[config.mk]
export PLATFORM = asap7
export DESIGN_NAME = mem_test_master
export DESIGN_NICKNAME = d
export VERILOG_FILES = /design/src/rtl/mem_test_master.sv
export SDC_FILE = /design/constraint.sdc
export NUM_CORES = 1
export LEC_CHECK = 0
export ABC_AREA = 1
export BUFFER_PORTS_ARGS = -buffer_cell BUFx4_ASAP7_75t_R
export CAP_MARGIN = 0
export CELL_PAD_IN_SITES_DETAIL_PLACEMENT = 0
export CELL_PAD_IN_SITES_GLOBAL_PLACEMENT = 2
export CORE_UTILIZATION = 39
export CORNER = BC
export CTS_CLUSTER_SIZE = 8
export DETAILED_ROUTE_END_ITERATION = 6
export PLACE_DENSITY = 0.95
export SYNTH_ARGS = -nofsm -noshare
export SYNTH_HDL_FRONTEND = slang
export SYNTH_SLANG_ARGS = --single-unit
[constraint.sdc]
# times in ps, capacitances in fF
create_clock -name clk -period 738 [get_ports clk]
set_input_delay 147.6 -clock clk [delete_from_list [all_inputs] [get_ports clk]]
set_output_delay 147.6 -clock clk [all_outputs]
set_load 10 [all_outputs]
[src/rtl/mem_test_master.sv]
// Memory self-test initiator: four-phase write/read-compare over 0..MEM_SIZE-1.
// Optional response watchdog enabled by defining MEM_TEST_TIMEOUT_EN.
module mem_test_master #(
    parameter int ADDR_WIDTH     = 4,
    parameter int DATA_WIDTH     = 32,
    parameter int MEM_SIZE       = 16,
    parameter int TIMEOUT_CYCLES = 64
) (
    input  logic                  clk,
    input  logic                  reset,
    input  logic                  start,
    input  logic [DATA_WIDTH-1:0] seed,
    output logic                  wr,
    output logic                  rd,
    output logic [ADDR_WIDTH-1:0] addr,
    output logic [DATA_WIDTH-1:0] wdata,
    input  logic [DATA_WIDTH-1:0] rdata,
    input  logic                  response,
    output logic                  busy,
    output logic                  done,
    output logic                  pass,
    output logic [15:0]           err_count,
    output logic [ADDR_WIDTH-1:0] first_err_addr,
    output logic                  timeout
);

    localparam logic [2:0] IDLE = 3'd0;
    localparam logic [2:0] REQ  = 3'd1;
    localparam logic [2:0] WAIT = 3'd2;
    localparam logic [2:0] GAP  = 3'd3;
    localparam logic [2:0] DONE = 3'd4;

    localparam logic [ADDR_WIDTH-1:0] LAST_ADDR = ADDR_WIDTH'(MEM_SIZE - 1);

    logic [2:0]            state;
    logic [1:0]            phase;
    logic [ADDR_WIDTH-1:0] a;
    logic [DATA_WIDTH-1:0] s;
    logic [DATA_WIDTH-1:0] pattern;
    logic [DATA_WIDTH-1:0] expected;
    logic                  req_active;
    logic                  accept;
    logic                  wd_expire;

    // Even phases write, odd phases read; phases 2/3 use the inverted pattern.
    assign pattern    = s + DATA_WIDTH'(a);
    assign expected   = phase[1] ? ~pattern : pattern;
    assign req_active = (state == REQ) || (state == WAIT);
    assign accept     = start && ((state == IDLE) || (state == DONE));

    assign wr    = req_active && !phase[0];
    assign rd    = req_active && phase[0];
    assign addr  = a;
    assign wdata = wr ? expected : '0;

`ifdef MEM_TEST_TIMEOUT_EN
    localparam int WD_W = $clog2(TIMEOUT_CYCLES + 1);

    logic [WD_W-1:0] wd_cnt;
    logic            timeout_q;

    // Expires on the WAIT cycle whose increment would reach the limit.
    assign wd_expire = (wd_cnt == WD_W'(TIMEOUT_CYCLES - 1));
    assign timeout   = timeout_q;

    always_ff @(posedge clk) begin
        if (reset) begin
            wd_cnt    <= '0;
            timeout_q <= 1'b0;
        end else begin
            if (state == REQ)
                wd_cnt <= '0;
            else if (state == WAIT && !response)
                wd_cnt <= wd_cnt + 1'b1;

            if (accept)
                timeout_q <= 1'b0;
            else if (state == WAIT && !response && wd_expire)
                timeout_q <= 1'b1;
        end
    end
`else
    assign wd_expire = 1'b0;
    assign timeout   = 1'b0;
`endif

    always_ff @(posedge clk) begin
        if (reset) begin
            state          <= IDLE;
            phase          <= '0;
            a              <= '0;
            s              <= '0;
            busy           <= 1'b0;
            done           <= 1'b0;
            pass           <= 1'b0;
            err_count      <= '0;
            first_err_addr <= '0;
        end else begin
            case (state)
                IDLE, DONE: begin
                    if (accept) begin
                        s              <= seed;
                        phase          <= '0;
                        a              <= '0;
                        busy           <= 1'b1;
                        done           <= 1'b0;
                        pass           <= 1'b0;
                        err_count      <= '0;
                        first_err_addr <= '0;
                        state          <= REQ;
                    end
                end
                REQ: state <= WAIT;
                WAIT: begin
                    if (response) begin
                        if (phase[0] && (rdata != expected)) begin
                            if (err_count != 16'hFFFF)
                                err_count <= err_count + 16'd1;
                            if (err_count == 16'd0)
                                first_err_addr <= a;
                        end
                        state <= GAP;
                    end else if (wd_expire) begin
                        busy  <= 1'b0;
                        done  <= 1'b1;
                        pass  <= 1'b0;
                        state <= DONE;
                    end
                end
                GAP: begin
                    if (a == LAST_ADDR) begin
                        a <= '0;
                        if (phase == 2'd3) begin
                            busy  <= 1'b0;
                            done  <= 1'b1;
                            pass  <= (err_count == 16'd0);
                            state <= DONE;
                        end else begin
                            phase <= phase + 2'd1;
                            state <= REQ;
                        end
                    end else begin
                        a     <= a + 1'b1;
                        state <= REQ;
                    end
                end
                default: state <= IDLE;
            endcase
        end
    end

endmodule

==> results_dict.tcl, run 1 <==
set metrics [dict create \
    status "complete, no violations" \
    track_usage_pct 8.36 \
    max-cap-violations 0 \
    tritoncts "done" \
    htree_levels 3 \
    crit_type "flip-flop to output port" \
    synth.avg_cell_area_um2 0.112 \
    firstDrtPassIters 4 \
    r2r_cells 19 \
    critPathSlowestCell "DFFHQNx1" \
    p_per_area_nw_per_um2 7810 \
    rrSetupSlack_ps 255 \
    seq_area_frac_synth_pct 19.1 \
    cp.required_ps 590 \
    grt_pass1_vias 6788 \
    pwr-share-seq_pct 25.0 \
    syn_to_final_growth_pct 15.8 \
    n_antenna_cell 0 \
    fin_ws_ps 189 \
    yosysUniqueCellTypes 38 \
    cts_buffers 9 \
    hold_class "flip-flop to flip-flop" \
    nets 1051 \
    die_area_um2 319 \
    synthesis.area_um2 97.9 \
    internal_power_uw 462 \
    critPathMaxStageDelay_ps 57 \
    holdWs_ps 36.8 \
    remaining_drc_errors 0 \
    wl_per_cell_um 1.99 \
    final_hold_viol_count 0 \
    gr-total-overflow 0 \
    cts_hold_buffers 0 \
    ys_async_sr_fraction_pct 0 \
    grt_pass1_wl_um 3450 \
    cp-end-kind "output port" \
    fillers 1400 \
    tightest_slew_ps 167 \
    num_vias 7247 \
    viasPerCell 6.57 \
    drt-initial-drc-count 120 \
    place_hpwl_um 1780 \
    worstPathCellList "INVx1, FAx1, INVx1, NAND2x1, AOI21x1, NAND3x2, NOR2x1, NAND2x1, OR2x2, AND3x1, BUFx4" \
    ys_ff_latch 64 \
    cts_buffer_depth 2 \
    max_slew_margin_pct 47.7 \
    clk_pin_slew_worst_paths_ps 16 \
    reg2reg_to "err_count[3]" \
    die_w_um 17.8 \
    hp-start "err_count[15]" \
    cts_setup_buffers 0 \
    core_um2 247 \
    layout-drive-gt1-share_pct 33.4 \
    switching_share_pct 47.9 \
    place_congestion 0.578 \
    dp_slack_ps 238 \
    die_y_um 17.8 \
    setup_violations 0 \
    port-buffer-count 128 \
    ios 130 \
    cts-resized-gates 0 \
    rows 58 \
    syn_inst 877 \
    fmax_ghz 1.82 \
    vdd_drop_max_uv 2380 \
    worst_r2r_startpoint "addr[1]" \
    critical_path_arrival_ps 402 \
    clkLatencyLatePin_ps 47 \
    min_delay_path_depth 1 \
    routed_wl_um 2190 \
    finalCriticalPeriod_ps 549 \
    min_period_over_period_pct 74.5 \
    critPathLaunchType "flip-flop" \
    cts_root_buf "BUFx4" \
    finClkSkew_ps 2.67 \
    synthFlopType "DFFHQNx1" \
    grt_max_degree 50 \
    tns_ps 0 \
    ys_warn_count 1 \
    report.final.slew_viol_count 0 \
    power_leakage_uw 0.0721 \
    pwr-share-comb_pct 63.0 \
    switchingPower_uw 424 \
    initial_utilization_pct 39.7 \
    final_antenna_net_count 0 \
    synth_nets 946 \
    cp_max_fo 13 \
    clkPwrFrac_pct 12.0 \
    clock-sinks 64 \
    min_to "err_count[15]" \
    rsz0062_at_grt "no" \
]
==> area by class of cell <==
cell class              instances  area, µm²  share of cell area, %
clock buffers                  15       1.76                   1.56
clock inverters                 1     0.0729                 0.0643
inverters                     153       6.75                   5.95
multi-input cells             622       69.3                   61.1
flip-flops and latches         64       18.7                   16.5
well taps                     116       3.38                   2.98
tie cells                       1     0.0437                 0.0386
repair buffers                131       13.5                   11.9
==> kinds of logic (layout without fill, tap and decap cells) <==
logic type / count (synthesis) / after routing / synth area share, %
xor gates and xnor gates: 53 / 53 / 8.69
and+or+nand+nor: 334 / 334 / 35.4
buffers and inverters: 190 / 300 / 10.2
AOI/OAI and AO/OA: 234 / 234 / 26.4
other: 1 / 1 / 0.0447
adders and majority gates: 1 / 1 / 0.208
DFF: 64 / 64 / 19.1
==> sequential cells by signal, summed over array words and instances, names as in the netlist <==
signal and flops:
busy 1, first_err_addr 4, pass 1, phase 2, addr 4, s 32, done 1, state 3
err_count 16
==> power by group through the flow <==
stage                     logic (µW)  registers [µW]  clock network [µW]
after global placement           552             226                   0
after CTS                        563             222                 108
final                            558             221                 107
after global routing             582             224                 112
after detailed placement         562             226                   0
after floorplan                  478             219                   0
==> synth_stat cells (2+ instances only) <==
cell,number,share of area [%]
INVx1,149,6.7
NOR3x1,12,2.0
NAND2x2,5,0.74
AND4x1,7,0.73
AO21x1,17,1.5
NOR2x2,7,1.0
XNOR2x2,23,3.8
AOI21x1,72,8.6
DFFHQNx1,64,19
OA211x2,7,0.83
NOR2x1,105,9.4
AND3x1,39,3.5
OAI21x1,61,7.3
OR5x1,2,0.24
NAND2x1,73,6.5
BUFx6f,6,0.89
XOR2x2,29,4.7
BUFx3,2,0.18
AND2x2,31,2.8
OA21x2,73,7.6
NAND3x1,44,7.2
OR4x1,4,0.42
INVx2,4,0.24
BUFx2,27,2.0
==> routing by layer <==
layer  routed length (µm)  up-vias  GRT usage (%)
M1                      -     3019              -
M2                    887     3840           19.7
M3                   1070      310           16.9
M4                    157       78           1.68
M5                     77        0           2.37
M6                      0        0              0
M7                      0        -              0
==> worst max-delay path by stage <==
| stage | start | end | slack [ps] | cells past startpoint |
|---|---|---|---|---|
| after detailed placement | addr[1] | wdata[28] | 238 | 11 |
| after floorplan | addr[1] | wdata[28] | 280 | 11 |
| after CTS | addr[1] | wdata[28] | 186 | 11 |
| after global placement | addr[1] | err_count[12] | 234 | 19 |
| after global routing | addr[1] | wdata[28] | 172 | 11 |
| final | addr[1] | wdata[28] | 189 | 11 |
==> per-stage QoR <==
step / util (%) / instance area (µm²) / std cells / total power [µW]
after floorplan: - / 97.9 / 877 / 697
after global placement: 45.1 / 111 / 1086 / 778
after detailed placement: 45.2 / 112 / 1087 / 789
after CTS: 45.9 / 113 / 1103 / 892
after global routing: 45.9 / 113 / 1103 / 918
final: 45.9 / 113 / 1103 / 886
==> critical path: cells and delay by family (launching register included) <==
kind | cells | cell delay, ps
AOI/OAI and AO/OA | 1 | 40
adders and majority gates | 1 | 29
buffers and inverters | 3 | 72
DFF | 1 | 57
and+or+nand+nor | 6 | 149
==> layout by cell type (no fill, tap or decap), types with 4 or more instances in the layout <==
| cell type | instances |
|---|---|
| OA21x2 | 73 |
| NOR3x1 | 12 |
| XOR2x2 | 29 |
| NOR2x2 | 7 |
| NOR2x1 | 105 |
| OA211x2 | 7 |
| AND4x1 | 7 |
| AOI21x1 | 72 |
| BUFx4 | 137 |
| AND3x1 | 39 |
| INVx1 | 149 |
| NAND2x2 | 5 |
| AO21x1 | 17 |
| XNOR2x2 | 23 |
| NAND2x1 | 73 |
| DFFHQNx1 | 64 |
| NAND3x1 | 44 |
| AND2x2 | 31 |
| INVx2 | 4 |
| OAI21x1 | 61 |
| OR4x1 | 4 |
No activity file was read; power rests on OpenSTA's default activity.
==> run 2, diff against run 1 <==
--- a/config.mk
+++ b/config.mk
@@ -10,11 +10,11 @@
 export CAP_MARGIN = 0
 export CELL_PAD_IN_SITES_DETAIL_PLACEMENT = 0
 export CELL_PAD_IN_SITES_GLOBAL_PLACEMENT = 2
-export CORE_UTILIZATION = 39
+export CORE_UTILIZATION = 36
 export CORNER = BC
 export CTS_CLUSTER_SIZE = 8
 export DETAILED_ROUTE_END_ITERATION = 6
-export PLACE_DENSITY = 0.95
+export PLACE_DENSITY = 0.89
 export SYNTH_ARGS = -nofsm -noshare
 export SYNTH_HDL_FRONTEND = slang
 export SYNTH_SLANG_ARGS = --single-unit
==> constraint.sdc (replaced) <==
# times in ps, capacitances in fF
create_clock -name clk -period 570 [get_ports clk]
set_input_delay 114 -clock clk [delete_from_list [all_inputs] [get_ports clk]]
set_output_delay 114 -clock clk [all_outputs]
set_load 10 [all_outputs]
==> run 2 against run 1 <==
  * Sequential share of layout area about the same
  * Wire length increased by 2.1%
  * Total power increased by 29%
  * Clock skew increased by 0.48 ps
  * Via count decreased by 0.88%
  * Register-to-register slack got worse by 170 ps
  * Cell count increased by 0.45%
  * Critical path type unchanged
  * Largest cell class unchanged
==> results_dict.tcl, run 2 (synthesized netlist as in run 1, its figures left out) <==
set metrics [dict create \
    status "complete, no violations" \
    min_period_over_period_pct 91.6 \
    setup_violations 0 \
    critPathLaunchType "flip-flop" \
    mostFrequentLayoutCells "149 x INVx1, 137 x BUFx4, 105 x NOR2x1, 73 x NAND2x1, 73 x OA21x2" \
    ios 130 \
    grt_max_degree 50 \
    place_congestion 0.561 \
    critPathSlowestCell "DFFHQNx1" \
    die_y_um 18.5 \
    num_vias 7183 \
    hold_class "flip-flop to flip-flop" \
    clk_pin_slew_worst_paths_ps 18 \
    max_slew_margin_pct 45.9 \
    largest_reg_flops 32 \
    final_antenna_net_count 0 \
    worstPathCellList "INVx1, FAx1, INVx1, NAND2x1, AOI21x1, NAND3x2, NOR2x1, NAND2x1, OR2x2, AND3x1, BUFx4" \
    cts-resized-gates 0 \
    finalCriticalPeriod_ps 522 \
    cp-end-kind "output port" \
    cp_num_buf_inv 3 \
    syn_to_final_growth_pct 15.9 \
    place_hpwl_um 1830 \
    dp_slack_ps 93.2 \
    remaining_drc_errors 0 \
    report.final.slew_viol_count 0 \
    m2Wirelength_um 944 \
    initial_utilization_pct 36.8 \
    final_hold_viol_count 0 \
    dr_wl_m3_um 1080 \
    p_per_area_nw_per_um2 10100 \
    tns_ps 0 \
    grt_pass1_vias 6797 \
    n_antenna_cell 0 \
    finClkSkew_ps 3.16 \
    vdd_drop_max_uv 3920 \
    htree_levels 3 \
    nets 1052 \
    firstDrtPassIters 4 \
    track_usage_pct 7.98 \
    fin_cells 1108 \
    cp_max_fo 13 \
    cts_buffers 9 \
    wl_per_cell_um 2.02 \
    fin_ws_ps 48.1 \
    die_area_um2 342 \
    fmax_ghz 1.92 \
    cts_hold_buffers 0 \
    cts_root_buf "BUFx4" \
    critical_path_arrival_ps 408 \
    rsz0062_at_grt "no" \
    gr-total-overflow 0 \
    routed_wl_um 2240 \
    critPathTopFamily "simple AND/OR/NAND/NOR gates" \
    viasPerCell 6.48 \
    port-buffer-count 128 \
    crit_type "flip-flop to output port" \
    wl_m4_um 146 \
    tightest_slew_ps 173 \
    max-cap-violations 0 \
    rrSetupSlack_ps 82 \
    clkLatencyLatePin_ps 48 \
    total_power_uw 1140 \
    power_leakage_uw 0.0720 \
    grt_pass1_wl_um 3480 \
    rows 60 \
    cp.required_ps 456 \
    tritoncts "done" \
    cts_buffer_depth 2 \
    core_um2 266 \
    critPathMaxStageDelay_ps 58 \
    largestRegisters "s x32, err_count x16" \
    clock-sinks 64 \
    die_w_um 18.5 \
    drt-initial-drc-count 48 \
    regMostFlops "s" \
    dp_cells 1092 \
    layout-drive-gt1-share_pct 33.5 \
    cts_setup_buffers 0 \
    final_common_cell "INVx1" \
    fillers 1441 \
]
==> run 2: cell count changes in the layout (fill, tap and decap cells not counted), sizes merged <==
cell,previous run,this run
BUF,146,145
INV,154,156
==> run 2: through the flow <==
stage | instance area [µm²] | utilization, % | hold WS [ps]
floorplan | 97.9 | - | 35.2
global placement | 112 | 42.0 | 36.7
detailed placement | 112 | 42.0 | 36.5
CTS | 113 | 42.7 | 37.0
global route | 113 | 42.7 | 37.7
finish | 113 | 42.7 | 37.1
==> run 2: worst reg2reg max path, stage delays in order (launching register included) <==
cell and delay (ps):
DFFHQNx1 58, INVx1 27, FAx1 31, INVx1 21, NAND2x1 15, AOI21x1 39
NAND3x2 50, NOR2x1 26, NAND2x1 26, NOR2x1 17, INVx1 15, AOI21x1 10
OAI21x1 12, NOR2x1 9, NAND2x1 12, OAI21x1 8, AOI21x1 30, BUFx3 41
NAND3x1 19, AOI21x1 11
==> run 2: final timing paths <==
path	endpoint	cells past startpoint	from
setup / recovery	wdata[28]	11	addr[1]
setup reg to reg	err_count[8]	19	addr[1]
hold reg to reg	err_count[15]	1	err_count[15]
hold / removal	err_count[15]	1	err_count[15]
==> run 2: area by class of cell <==
type | count | area, µm² | area share (%)
flip-flops and latches | 64 | 18.7 | 16.4
clock buffers | 13 | 1.62 | 1.43
multi-input cells | 622 | 69.3 | 61.0
inverters | 153 | 6.75 | 5.95
tie cells | 1 | 0.0437 | 0.0385
clock inverters | 3 | 0.248 | 0.218
repair buffers | 132 | 13.4 | 11.8
well taps | 120 | 3.50 | 3.08
==> run 2: layer usage <==
layer	up-vias	track usage (%)	share of wire, %
M1	3020	-	-
M6	0	0	0
M4	85	1.71	6.5
M2	3781	18.7	42
M7	-	0	0
M5	0	2.21	3.2
M3	297	16.1	48
==> run 2: where the power goes <==
group          internal, µW  total (µW)  leakage (µW)  switching, µW
Clock                  72.7         141       0.00149           68.2
Sequential              234         286        0.0104           51.3
Combinational           280         715        0.0601            435
